--- config.mk ---
export PLATFORM = asap7
export DESIGN_NAME = i2c_bus_arbiter_flat
export DESIGN_NICKNAME = d
export VERILOG_FILES = /design/src/rtl/i2c_bus_arbiter_pkg.sv /design/src/rtl/i2c_bus_arbiter_if.sv /design/src/rtl/i2c_bus_condition_detect.sv /design/src/rtl/i2c_bus_arbiter.sv /design/src/flat_wrapper.sv
export SDC_FILE = /design/constraint.sdc
export NUM_CORES = 1
export LEC_CHECK = 0
export BUFFER_PORTS_ARGS = -buffer_cell BUFx3_ASAP7_75t_R
export CAP_MARGIN = 20
export CORE_MARGIN = 2
export CORE_UTILIZATION = 44
export CORNER = WC
export DETAILED_ROUTE_END_ITERATION = 10
export GPL_ROUTABILITY_DRIVEN = 0
export HOLD_SLACK_MARGIN = 5.0
export PLACE_DENSITY = 0.82
export REMOVE_ABC_BUFFERS = 1
export SLEW_MARGIN = 20
export SYNTH_ARGS = -nofsm -noshare
export SYNTH_HDL_FRONTEND = slang
export SYNTH_SLANG_ARGS = --single-unit
--- constraint.sdc ---
# times in ps, capacitances in fF
create_clock -name clk -period 320 [get_ports clk]
set_clock_uncertainty 10 [all_clocks]
set_input_delay 16 -clock clk [delete_from_list [all_inputs] [get_ports clk]]
set_output_delay 16 -clock clk [all_outputs]
set_load 5 [all_outputs]
--- src/rtl/i2c_bus_arbiter_pkg.sv ---
// -----------------------------------------------------------------------------
// i2c_arb_pkg
// Shared types and defaults for the I2C bus arbiter and its condition detector.
//   arb_state_t          : arbiter FSM state encoding
//   owner_t              : which inner engine currently owns the pins/FIFOs
//   I2C_BUS_FREE_CYCLES  : default bus-free hold-off length after STOP
// -----------------------------------------------------------------------------
package i2c_arb_pkg;

  typedef enum logic [1:0] {
    IDLE,
    MASTER,
    SLAVE,
    HOLDOFF
  } arb_state_t;

  typedef enum logic {
    OWN_SLAVE,
    OWN_MASTER
  } owner_t;

  localparam int I2C_BUS_FREE_CYCLES = 16;

endpackage

--- src/rtl/i2c_bus_arbiter_if.sv ---
// -----------------------------------------------------------------------------
// i2c_bus_arbiter_if
// Bundles the synchronized bus lines, both inner-engine output sets and the
// granted (muxed) outputs of the I2C bus arbiter.
//   modport master : arbiter view (engine signals in, granted signals out)
//   modport slave  : surrounding peripheral view (the reverse direction)
// -----------------------------------------------------------------------------
interface i2c_bus_arbiter_if;

  // Role request and bus lines
  logic       ms_select;
  logic       SDA_sync;
  logic       SCL_sync;

  // Master inner engine outputs
  logic       SDA_out_master;
  logic       SCL_out_master;
  logic       TX_read_enable_master;
  logic       RX_write_enable_master;
  logic       set_transaction_complete_master;
  logic       ack_error_set_master;
  logic [7:0] rx_data_master;

  // Slave inner engine outputs
  logic       SDA_out_slave;
  logic       SCL_out_slave;
  logic       TX_read_enable_slave;
  logic       RX_write_enable_slave;
  logic       set_transaction_complete_slave;
  logic       ack_error_set_slave;
  logic [7:0] rx_data_slave;

  // Arbiter outputs
  logic       master_enable;
  logic       slave_enable;
  logic       SDA_out;
  logic       SCL_out;
  logic       TX_read_enable;
  logic       RX_write_enable;
  logic       set_transaction_complete;
  logic       ack_error_set;
  logic [7:0] rx_data;
  logic       bus_busy;
  logic       arbitration_lost;

  modport master (
    input  ms_select, SDA_sync, SCL_sync,
    input  SDA_out_master, SCL_out_master, TX_read_enable_master,
           RX_write_enable_master, set_transaction_complete_master,
           ack_error_set_master, rx_data_master,
    input  SDA_out_slave, SCL_out_slave, TX_read_enable_slave,
           RX_write_enable_slave, set_transaction_complete_slave,
           ack_error_set_slave, rx_data_slave,
    output master_enable, slave_enable, SDA_out, SCL_out, TX_read_enable,
           RX_write_enable, set_transaction_complete, ack_error_set,
           rx_data, bus_busy, arbitration_lost
  );

  modport slave (
    output ms_select, SDA_sync, SCL_sync,
    output SDA_out_master, SCL_out_master, TX_read_enable_master,
           RX_write_enable_master, set_transaction_complete_master,
           ack_error_set_master, rx_data_master,
    output SDA_out_slave, SCL_out_slave, TX_read_enable_slave,
           RX_write_enable_slave, set_transaction_complete_slave,
           ack_error_set_slave, rx_data_slave,
    input  master_enable, slave_enable, SDA_out, SCL_out, TX_read_enable,
           RX_write_enable, set_transaction_complete, ack_error_set,
           rx_data, bus_busy, arbitration_lost
  );

endinterface

--- src/rtl/i2c_bus_condition_detect.sv ---
// -----------------------------------------------------------------------------
// i2c_bus_condition_detect
// Registers the previous SDA/SCL samples and flags START, STOP and SCL rising
// edges. Reusable by the inner master/slave engines.
//   clk, rst           : clock, asynchronous active-high reset
//   sda_sync, scl_sync : synchronized bus lines
//   start, stop        : bus condition seen on this sample (combinational)
//   scl_rise           : SCL went low->high on this sample (combinational)
// -----------------------------------------------------------------------------
module i2c_bus_condition_detect (
  input  logic clk,
  input  logic rst,
  input  logic sda_sync,
  input  logic scl_sync,
  output logic start,
  output logic stop,
  output logic scl_rise
);

  logic sda_p_q, sda_p_d;
  logic scl_p_q, scl_p_d;

  always_comb begin
    sda_p_d = sda_sync;
    scl_p_d = scl_sync;
  end

  // Previous samples reset high so a bus idling high never looks like a START.
  always_ff @(posedge clk or posedge rst) begin
    if (rst) begin
      sda_p_q <= 1'b1;
      scl_p_q <= 1'b1;
    end else begin
      sda_p_q <= sda_p_d;
      scl_p_q <= scl_p_d;
    end
  end

  assign start    = scl_sync & scl_p_q & sda_p_q & ~sda_sync;
  assign stop     = scl_sync & scl_p_q & ~sda_p_q & sda_sync;
  assign scl_rise = scl_sync & ~scl_p_q;

endmodule

--- src/rtl/i2c_bus_arbiter.sv ---
// -----------------------------------------------------------------------------
// i2c_bus_arbiter
// Grants the shared I2C pins and FIFO ports to either the master or the slave
// inner engine, tracks bus-busy from START/STOP, enforces a bus-free hold-off
// after STOP and (optionally) detects multi-master arbitration loss.
//   clk    : system clock
//   n_rst  : asynchronous reset, active-high (1 = reset)
//   bus    : i2c_bus_arbiter_if.master -- role request, bus lines, both engine
//            output sets in; enables, granted pin drive / FIFO strobes /
//            rx_data, bus_busy and arbitration_lost out
// Parameter BUS_FREE_CYCLES: high cycles required after STOP before IDLE (>=1).
// Build option: define I2C_ARB_LOSS_EN to enable arbitration-loss detection;
// otherwise MASTER is left only on STOP and arbitration_lost stays 0.
// -----------------------------------------------------------------------------
module i2c_bus_arbiter
  import i2c_arb_pkg::*;
#(
  parameter int BUS_FREE_CYCLES = I2C_BUS_FREE_CYCLES
) (
  input  logic              clk,
  input  logic              n_rst,
  i2c_bus_arbiter_if.master bus
);

  localparam int                CNT_W    = $clog2(BUS_FREE_CYCLES + 1);
  localparam logic [CNT_W-1:0]  CNT_LAST = CNT_W'(BUS_FREE_CYCLES - 1);
  localparam logic [CNT_W-1:0]  CNT_MAX  = CNT_W'(BUS_FREE_CYCLES);

  logic start, stop, scl_rise;
  logic lines_high;
  logic loss;

  arb_state_t       state_q, state_d;
  logic [CNT_W-1:0] cnt_q, cnt_d;
  owner_t           owner;

  logic       sda_out_q, sda_out_d;
  logic       scl_out_q, scl_out_d;
  logic       tx_rd_q, tx_rd_d;
  logic       rx_wr_q, rx_wr_d;
  logic       txn_done_q, txn_done_d;
  logic       ack_err_q, ack_err_d;
  logic [7:0] rx_data_q, rx_data_d;
  logic       arb_lost_q, arb_lost_d;

  i2c_bus_condition_detect u_cond (
    .clk      (clk),
    .rst      (n_rst),
    .sda_sync (bus.SDA_sync),
    .scl_sync (bus.SCL_sync),
    .start    (start),
    .stop     (stop),
    .scl_rise (scl_rise)
  );

  assign lines_high = bus.SDA_sync & bus.SCL_sync;

`ifdef I2C_ARB_LOSS_EN
  // We released SDA but someone else pulled it low as SCL rose: we lost.
  assign loss = scl_rise & bus.SDA_out_master & ~bus.SDA_sync;
`else
  logic loss_unused;
  assign loss        = 1'b0;
  assign loss_unused = scl_rise;
`endif

  // Next-state, hold-off counter and arbitration-loss pulse
  always_comb begin
    state_d    = state_q;
    cnt_d      = '0;
    arb_lost_d = 1'b0;
    case (state_q)
      IDLE: begin
        if (start)                             state_d = SLAVE;
        else if (bus.ms_select && lines_high)  state_d = MASTER;
      end
      MASTER: begin
        if (stop) begin
          state_d = HOLDOFF;
        end else if (loss) begin
          state_d    = SLAVE;
          arb_lost_d = 1'b1;
        end
      end
      SLAVE: begin
        if (stop) state_d = HOLDOFF;
      end
      HOLDOFF: begin
        // Counter restarts whenever either line dips and saturates at the top.
        if (start) begin
          state_d = SLAVE;
        end else if (lines_high && (cnt_q == CNT_LAST)) begin
          state_d = IDLE;
        end else if (lines_high) begin
          cnt_d = (cnt_q == CNT_MAX) ? cnt_q : cnt_q + CNT_W'(1);
        end
      end
      default: state_d = IDLE;
    endcase
  end

  assign owner = (state_q == MASTER) ? OWN_MASTER : OWN_SLAVE;

  // Output mux follows the owner of the current state, registered below.
  always_comb begin
    sda_out_d  = bus.SDA_out_slave;
    scl_out_d  = bus.SCL_out_slave;
    tx_rd_d    = bus.TX_read_enable_slave;
    rx_wr_d    = bus.RX_write_enable_slave;
    txn_done_d = bus.set_transaction_complete_slave;
    ack_err_d  = bus.ack_error_set_slave;
    rx_data_d  = bus.rx_data_slave;
    if (owner == OWN_MASTER) begin
      sda_out_d  = bus.SDA_out_master;
      scl_out_d  = bus.SCL_out_master;
      tx_rd_d    = bus.TX_read_enable_master;
      rx_wr_d    = bus.RX_write_enable_master;
      txn_done_d = bus.set_transaction_complete_master;
      ack_err_d  = bus.ack_error_set_master;
      rx_data_d  = bus.rx_data_master;
    end
  end

  always_ff @(posedge clk or posedge n_rst) begin
    if (n_rst) begin
      state_q    <= IDLE;
      cnt_q      <= '0;
      sda_out_q  <= 1'b1;
      scl_out_q  <= 1'b1;
      tx_rd_q    <= 1'b0;
      rx_wr_q    <= 1'b0;
      txn_done_q <= 1'b0;
      ack_err_q  <= 1'b0;
      rx_data_q  <= 8'h00;
      arb_lost_q <= 1'b0;
    end else begin
      state_q    <= state_d;
      cnt_q      <= cnt_d;
      sda_out_q  <= sda_out_d;
      scl_out_q  <= scl_out_d;
      tx_rd_q    <= tx_rd_d;
      rx_wr_q    <= rx_wr_d;
      txn_done_q <= txn_done_d;
      ack_err_q  <= ack_err_d;
      rx_data_q  <= rx_data_d;
      arb_lost_q <= arb_lost_d;
    end
  end

  assign bus.master_enable            = (state_q == MASTER);
  assign bus.slave_enable             = (state_q != MASTER);
  assign bus.bus_busy                 = (state_q != IDLE);
  assign bus.SDA_out                  = sda_out_q;
  assign bus.SCL_out                  = scl_out_q;
  assign bus.TX_read_enable           = tx_rd_q;
  assign bus.RX_write_enable          = rx_wr_q;
  assign bus.set_transaction_complete = txn_done_q;
  assign bus.ack_error_set            = ack_err_q;
  assign bus.rx_data                  = rx_data_q;
  assign bus.arbitration_lost         = arb_lost_q;

endmodule

--- src/flat_wrapper.sv ---
// flat-port wrapper written by rule: the top's interface ports become plain ports
module i2c_bus_arbiter_flat import i2c_arb_pkg::*;
#(
  parameter int BUS_FREE_CYCLES = I2C_BUS_FREE_CYCLES
)
  (clk, n_rst, bus_ms_select, bus_SDA_sync, bus_SCL_sync, bus_SDA_out_master, bus_SCL_out_master, bus_TX_read_enable_master, bus_RX_write_enable_master, bus_set_transaction_complete_master, bus_ack_error_set_master, bus_rx_data_master, bus_SDA_out_slave, bus_SCL_out_slave, bus_TX_read_enable_slave, bus_RX_write_enable_slave, bus_set_transaction_complete_slave, bus_ack_error_set_slave, bus_rx_data_slave, bus_master_enable, bus_slave_enable, bus_SDA_out, bus_SCL_out, bus_TX_read_enable, bus_RX_write_enable, bus_set_transaction_complete, bus_ack_error_set, bus_rx_data, bus_bus_busy, bus_arbitration_lost);
  i2c_bus_arbiter_if bus_i ();
  input  logic clk;
  input  logic n_rst;
  input wire logic [$bits(bus_i.ms_select)-1:0] bus_ms_select;
  input wire logic [$bits(bus_i.SDA_sync)-1:0] bus_SDA_sync;
  input wire logic [$bits(bus_i.SCL_sync)-1:0] bus_SCL_sync;
  input wire logic [$bits(bus_i.SDA_out_master)-1:0] bus_SDA_out_master;
  input wire logic [$bits(bus_i.SCL_out_master)-1:0] bus_SCL_out_master;
  input wire logic [$bits(bus_i.TX_read_enable_master)-1:0] bus_TX_read_enable_master;
  input wire logic [$bits(bus_i.RX_write_enable_master)-1:0] bus_RX_write_enable_master;
  input wire logic [$bits(bus_i.set_transaction_complete_master)-1:0] bus_set_transaction_complete_master;
  input wire logic [$bits(bus_i.ack_error_set_master)-1:0] bus_ack_error_set_master;
  input wire logic [$bits(bus_i.rx_data_master)-1:0] bus_rx_data_master;
  input wire logic [$bits(bus_i.SDA_out_slave)-1:0] bus_SDA_out_slave;
  input wire logic [$bits(bus_i.SCL_out_slave)-1:0] bus_SCL_out_slave;
  input wire logic [$bits(bus_i.TX_read_enable_slave)-1:0] bus_TX_read_enable_slave;
  input wire logic [$bits(bus_i.RX_write_enable_slave)-1:0] bus_RX_write_enable_slave;
  input wire logic [$bits(bus_i.set_transaction_complete_slave)-1:0] bus_set_transaction_complete_slave;
  input wire logic [$bits(bus_i.ack_error_set_slave)-1:0] bus_ack_error_set_slave;
  input wire logic [$bits(bus_i.rx_data_slave)-1:0] bus_rx_data_slave;
  output wire logic [$bits(bus_i.master_enable)-1:0] bus_master_enable;
  output wire logic [$bits(bus_i.slave_enable)-1:0] bus_slave_enable;
  output wire logic [$bits(bus_i.SDA_out)-1:0] bus_SDA_out;
  output wire logic [$bits(bus_i.SCL_out)-1:0] bus_SCL_out;
  output wire logic [$bits(bus_i.TX_read_enable)-1:0] bus_TX_read_enable;
  output wire logic [$bits(bus_i.RX_write_enable)-1:0] bus_RX_write_enable;
  output wire logic [$bits(bus_i.set_transaction_complete)-1:0] bus_set_transaction_complete;
  output wire logic [$bits(bus_i.ack_error_set)-1:0] bus_ack_error_set;
  output wire logic [$bits(bus_i.rx_data)-1:0] bus_rx_data;
  output wire logic [$bits(bus_i.bus_busy)-1:0] bus_bus_busy;
  output wire logic [$bits(bus_i.arbitration_lost)-1:0] bus_arbitration_lost;
  assign bus_i.ms_select = bus_ms_select;
  assign bus_i.SDA_sync = bus_SDA_sync;
  assign bus_i.SCL_sync = bus_SCL_sync;
  assign bus_i.SDA_out_master = bus_SDA_out_master;
  assign bus_i.SCL_out_master = bus_SCL_out_master;
  assign bus_i.TX_read_enable_master = bus_TX_read_enable_master;
  assign bus_i.RX_write_enable_master = bus_RX_write_enable_master;
  assign bus_i.set_transaction_complete_master = bus_set_transaction_complete_master;
  assign bus_i.ack_error_set_master = bus_ack_error_set_master;
  assign bus_i.rx_data_master = bus_rx_data_master;
  assign bus_i.SDA_out_slave = bus_SDA_out_slave;
  assign bus_i.SCL_out_slave = bus_SCL_out_slave;
  assign bus_i.TX_read_enable_slave = bus_TX_read_enable_slave;
  assign bus_i.RX_write_enable_slave = bus_RX_write_enable_slave;
  assign bus_i.set_transaction_complete_slave = bus_set_transaction_complete_slave;
  assign bus_i.ack_error_set_slave = bus_ack_error_set_slave;
  assign bus_i.rx_data_slave = bus_rx_data_slave;
  assign bus_master_enable = bus_i.master_enable;
  assign bus_slave_enable = bus_i.slave_enable;
  assign bus_SDA_out = bus_i.SDA_out;
  assign bus_SCL_out = bus_i.SCL_out;
  assign bus_TX_read_enable = bus_i.TX_read_enable;
  assign bus_RX_write_enable = bus_i.RX_write_enable;
  assign bus_set_transaction_complete = bus_i.set_transaction_complete;
  assign bus_ack_error_set = bus_i.ack_error_set;
  assign bus_rx_data = bus_i.rx_data;
  assign bus_bus_busy = bus_i.bus_busy;
  assign bus_arbitration_lost = bus_i.arbitration_lost;
  i2c_bus_arbiter #(.BUS_FREE_CYCLES(BUS_FREE_CYCLES)) u_core (.clk(clk), .n_rst(n_rst), .bus(bus_i));
endmodule
### Yosys cells after proc, flatten, opt, wreduce, memory -nomap -nowiden

Cells that the tools add are included.

* $add $sub $neg: 1
* $mul: 0
* div/mod/pow operators: 0
* magnitude comparators: 0
* equal/unequal tests: 10
* shift operators: 0
* muxes and demuxes: 19
* bitwise gates (word level): 8
* reductions and logical operators: 6

Operators with widths (number)
* 5-bit 2-to-1 mux: 5
* 2-bit 2-to-1 mux: 5
* 8-bit 2-to-1 mux: 1
* 1-bit 2-to-1 mux: 7
* 1-bit AND: 6
* 3-bit by 1-bit inequality test with 1-bit output, second input constant: 2
* 2-bit case mux with 3 select lines: 1
* 5-bit by 1-bit adder with 5-bit output, second input constant: 1
* 5-bit by 4-bit == test with 1-bit output, second input constant: 1
* 5-bit == test, second input constant: 1
* 5-bit by 4-bit inequality test with 1-bit output, second input constant: 1
* 2-bit == test, second input constant: 2
* 2-bit by 1-bit inequality test with 1-bit output, second input constant: 2
* 3-bit AND reduction: 1
* 2-bit by 1-bit == test with 1-bit output, second input constant: 1
* 1-bit logical AND: 2
* 2-bit zero test: 1
* 1-bit inverter: 2
* 2-bit nonzero test: 1
* 2-bit OR reduction: 1

* register bits after elaboration: 23
* latch bits: 0
* RAM bits: 0
* ROM bits: 0
* logic and storage cells: 55
* memories: 0

### Logic depth before layout (Yosys ltp)

* word-level depth: 6
* gate-level depth with buffers: 5
* mapped depth without buffers: 4

### By module

A second synthesis with hierarchy kept.

* cells, all modules: 112
* area total of the unflattened synthesis: 16.402 um^2

By module, submodules not included
* i2c_bus_arbiter: instances 1, cells an instance 102, area each 15.090 um^2, sequential area each 7.961 um^2
* i2c_bus_condition_detect: instances 1, cells an instance 10, area each 1.312 um^2, sequential area each 0.758 um^2

### Worst setup path before layout

Ideal clock, no wire load.

* kind: reg2reg
* start point: register u_core.state_q[0]
* end point: register u_core.ack_err_q (netlist: u_core.bus.ack_error_set)
* setup time: 33.8 ps
* arrival: 288.4 ps
* data required time: 276.2 ps
* slack: -12.2 ps
* stages on the path, launching flop included: 6
* path buffers: 1
* clock period less this slack: 332.2 ps
* path through: DFFASRHQNx1 > INVx2 > AND2x4 > INVx4 > BUFx12f > AO21x2

* longest elaborated chain between the ends: 3

RTL lines
* from (decl): line i2c_bus_arbiter.sv:33 `arb_state_t state_q, state_d;`
* from (signal assigned): line i2c_bus_arbiter.sv:137 `state_q <= state_d;`
* 2-bit by 1-bit == test with 1-bit output
* named net bus_master_enable: line flat_wrapper.sv:27 `output wire logic [$bits(bus_i.master_enable)-1:0] bus_master_enable;`
* 1-bit 2-to-1 mux: line i2c_bus_arbiter.sv:102 `assign owner = (state_q == MASTER) ? OWN_MASTER : OWN_SLAVE;`
* 1-bit 2-to-1 mux: line i2c_bus_arbiter.sv:113 `if (owner == OWN_MASTER) begin`
* named net u_core.ack_err_d: line i2c_bus_arbiter.sv:42 `logic ack_err_q, ack_err_d;`
* to (signal assigned): line i2c_bus_arbiter.sv:144 `ack_err_q <= ack_err_d;`
* to (decl): line i2c_bus_arbiter.sv:42

The timed path passes the listed nets, and every way through them passes these cells.
A chain may end at the register's enable or synchronous reset.

### Final worst setup path

* start point: register u_core.state_q[1]
* end point: register u_core.state_q[0]

* longest elaborated chain between the ends: 4
* elaborated cells between the ends (all ways): 10

RTL lines
* 2-bit by 1-bit == test with 1-bit output / 2-bit == test (equally long branches): line i2c_bus_arbiter.sv:72 `case (state_q)`
* 2-bit OR reduction (no source line)
* 2-bit by 1-bit inequality test with 1-bit output (no source line)
* 3-bit AND reduction (no source line)

Parallel ways exist; a longest one is shown, timed or not.

==> results.py <==
metrics = {
    "outcome": {
        "status": "complete, but fails checks",
        "violations": "negative setup slack",
    },
    "routing": {
        "ant_nets": 0,
        "routed_via_density": 5.99,
        "routed_wl_um": 661,
        "drc": 0,
        "vias": 1900,
        "wire_per_inst_um": 2.09,
        "drt_iter0_drc": 42,
        "firstDrtPassIters": 2,
    },
    "floorplanning": {
        "dieArea_um2": 102,
        "dieWidth_um": 10.1,
        "pin_count": 51,
        "rows": 21,
        "start_util_pct": 47.8,
        "coreArea_um2": 34.0,
        "die_h_um": 10.1,
    },
    "layout": {
        "largest_register_ffs": 8,
        "fin_area_um2": 30.3,
        "syn2layout_area_growth_pct": 86.5,
        "fillers": 109,
        "drive_gt1_share_pct": 62.9,
        "diodes": 0,
        "layout.nets": 309,
    },
    "synthesis": {
        "synth_top_area_share_pct": 53.7,
        "ys_ff_latch": 23,
        "synth_area_um2": 16.2,
        "synth-adder-area-share_pct": 0,
        "synth_compound_area_share_pct": 13.6,
        "yosys-top-cells-count": "23 x DFFASRHQNx1, 21 x INVx1, 17 x AND3x1, 9 x AO21x2, 6 x AO21x1",
        "synth_comb_area_leader": "simple AND/OR/NAND/NOR gates",
        "netlist_instances": 108,
        "synth_area_leader_cell": "DFFASRHQNx1",
        "synth_seq_area_share_pct": 53.7,
        "synth_simple_gate_area_share_pct": 19.7,
        "synth.distinct_cells": 28,
        "synth.area.top_cells": "DFFASRHQNx1 54%, AND3x1 9.2%, AO21x2 5.7%, INVx1 5.7%, AO21x1 3.2%",
        "ys_async_sr_fraction_pct": 100,
        "yosys_warnings": 1,
        "yosysMostFrequentCell": "DFFASRHQNx1",
        "synth_xor_xnor_area_share_pct": 2.06,
        "syn_avg_cell_area_um2": 0.150,
        "ys.flop_type": "DFFASRHQNx1",
    },
    "timing": {
        "hold_slack_ps": 8.73,
        "setup_tns_ps": -103,
        "max_freq_mhz": 3000,
        "slew_headroom_pct": 63.4,
        "period_share_pct": 104,
        "worst_pin_slew_ps": 117,
        "period_needed_ps": 333,
        "hold_viol_final": 0,
        "finalSetupViolCount": 18,
        "setup_slack_ps": -13.1,
        "slew_viol_final": 0,
        "rsz0062_at_grt": "yes",
    },
    "worst_setup_path": {
        "crit_path_start_kind": "flip-flop",
        "required_ps": 362,
        "critical_path.max_fanout": 3,
        "crit_type": "flip-flop to flip-flop",
        "critPathCaptureType": "flip-flop",
        "arrival_ps": 375,
        "critPathMaxStageDelay_ps": 119,
        "crit_path_top_delay_cell": "DFFASRHQNx1",
        "critPathTopFamily": "flip-flops",
        "timing.critical_path.buf_inv": 1,
        "reg2reg_slack_ps": -13,
        "cp_cell_sequence": "BUFx3 > XOR2x1 > OA31x2 > OA21x2 > AOI21x1",
    },
    "cts": {
        "htreeDepth": 1,
        "cts_tree": "built",
        "clk_path_buf_depth": 2,
        "root_buffer": "BUFx2",
        "clk_pin_slew_worst_paths_ps": 61,
        "cts_buffers": 3,
        "clk_latency_ps": 73,
        "numClockSinks": 23,
    },
    "job": {
        "maxCapViolCount": 0,
    },
    "power": {
        "peakVddDrop_uv": 1880,
        "powerDensity_nw_per_um2": 4100,
        "power_mw": 0.124,
        "p_leak_nw": 376,
    },
    "global_route": {
        "grt-ovfl-total": 0,
        "grt_max_degree": 15,
        "gr-usage-all-layers_pct": 7.24,
        "grt_pass1_wl_um": 917,
        "first_global_vias": 1746,
    },
    "hold_path": {
        "min_path_type": "primary input to flip-flop",
    },
    "placed_design": {
        "portBuffers": 49,
        "dp_slack_ps": -7.46,
        "dp_hpwl_um": 338,
        "placed_cell_area_um2": 23.2,
    },
}
[repair_timing]
| item | CTS | global route |
|---|---|---|
| hold buffers | 67 | 7 |
| gates cloned | 0 | 0 |
| setup buffers | 9 | 1 |
| setup endpoints to repair | 8 | 23 |
| pin swaps | 1 | 2 |
| endpoints found under the hold margin | 28 | 8 |
| gates resized for setup | 17 | 2 |
[report_power, final]
part / switching [mW] / internal [mW] / leakage [nW]
clock network: 0.0204 / 0.00994 / 3.77
registers: 0.00127 / 0.0523 / 55.5
logic: 0.0179 / 0.0219 / 317
total: 0.0395 / 0.0842 / 376
[worst paths after layout]
path	startpoint	depth (start not counted)	to
worst max-delay path	u_core.state_q[1]$_DFFE_PP0P_	5	u_core.state_q[0]$_DFFE_PP0P_
worst min-delay path	bus_SCL_sync	4	u_core.u_cond.scl_p_q$_DFF_PP1_
worst max register to register	u_core.state_q[1]$_DFFE_PP0P_	5	u_core.state_q[0]$_DFFE_PP0P_
worst min register to register	u_core.cnt_q[4]$_DFFE_PP0P_	2	u_core.cnt_q[4]$_DFFE_PP0P_
max in group asynchronous	n_rst	6	u_core.bus.RX_write_enable$_DFF_PP0_
min in group asynchronous	n_rst	5	u_core.bus.SDA_out$_DFF_PP1_
[per-layer routing]
metal / wire [um] / track usage, % / up-vias
M7: 0 / 0 / -
M6: 0 / 0 / 0
M5: 44 / 2.73 / 0
M4: 85 / 2.01 / 41
M3: 337 / 16.4 / 228
M2: 193 / 13.7 / 977
M1: - / - / 654
[stage by stage]
step           utilization [%]  instances
3_3_place_gp              68.2        229
4_1_cts                   87.3        309
3_5_place_dp              68.2        229
5_1_grt                   89.1        317
2_1_floorplan                -        125
6_report                  89.1        317
[cell families after synthesis]
kind of cell           Yosys count
AO/OA/AOI/OAI                   21
XOR/XNOR                         2
buffers and inverters           28
flip-flops                      23
other                            2
AND/OR/NAND/NOR                 32
[cells in the final DEF (no fill, tap or decap), types with 2 or more instances in the layout]
cell type,instances
DFFASRHQNx1,23
AND3x2,2
BUFx3,53
NAND2x1,4
BUFx2,90
TIEHIx1,23
AO21x1,6
OA21x2,2
AOI21x1,2
OR4x1,2
BUFx6f,6
AO21x2,9
OR3x1,2
INVx1,21
AND3x1,16
[tightest hold or removal path: stages]
cell and delay, ps:
BUFx2 23, BUFx2 26, BUFx3 31, BUFx2 30
[final cells by class]
type                       count  area [um2]  area share, %
timing repair buffer         146        12.0           39.7
inverter                      23        1.09           3.61
tie                           24        1.05           3.46
multi-input combinational     55        5.88           19.4
tap                           42        1.22           4.04
sequential                    23        8.72           28.8
clock buffer                   4       0.292          0.962
(Power assumes the default switching activity.)
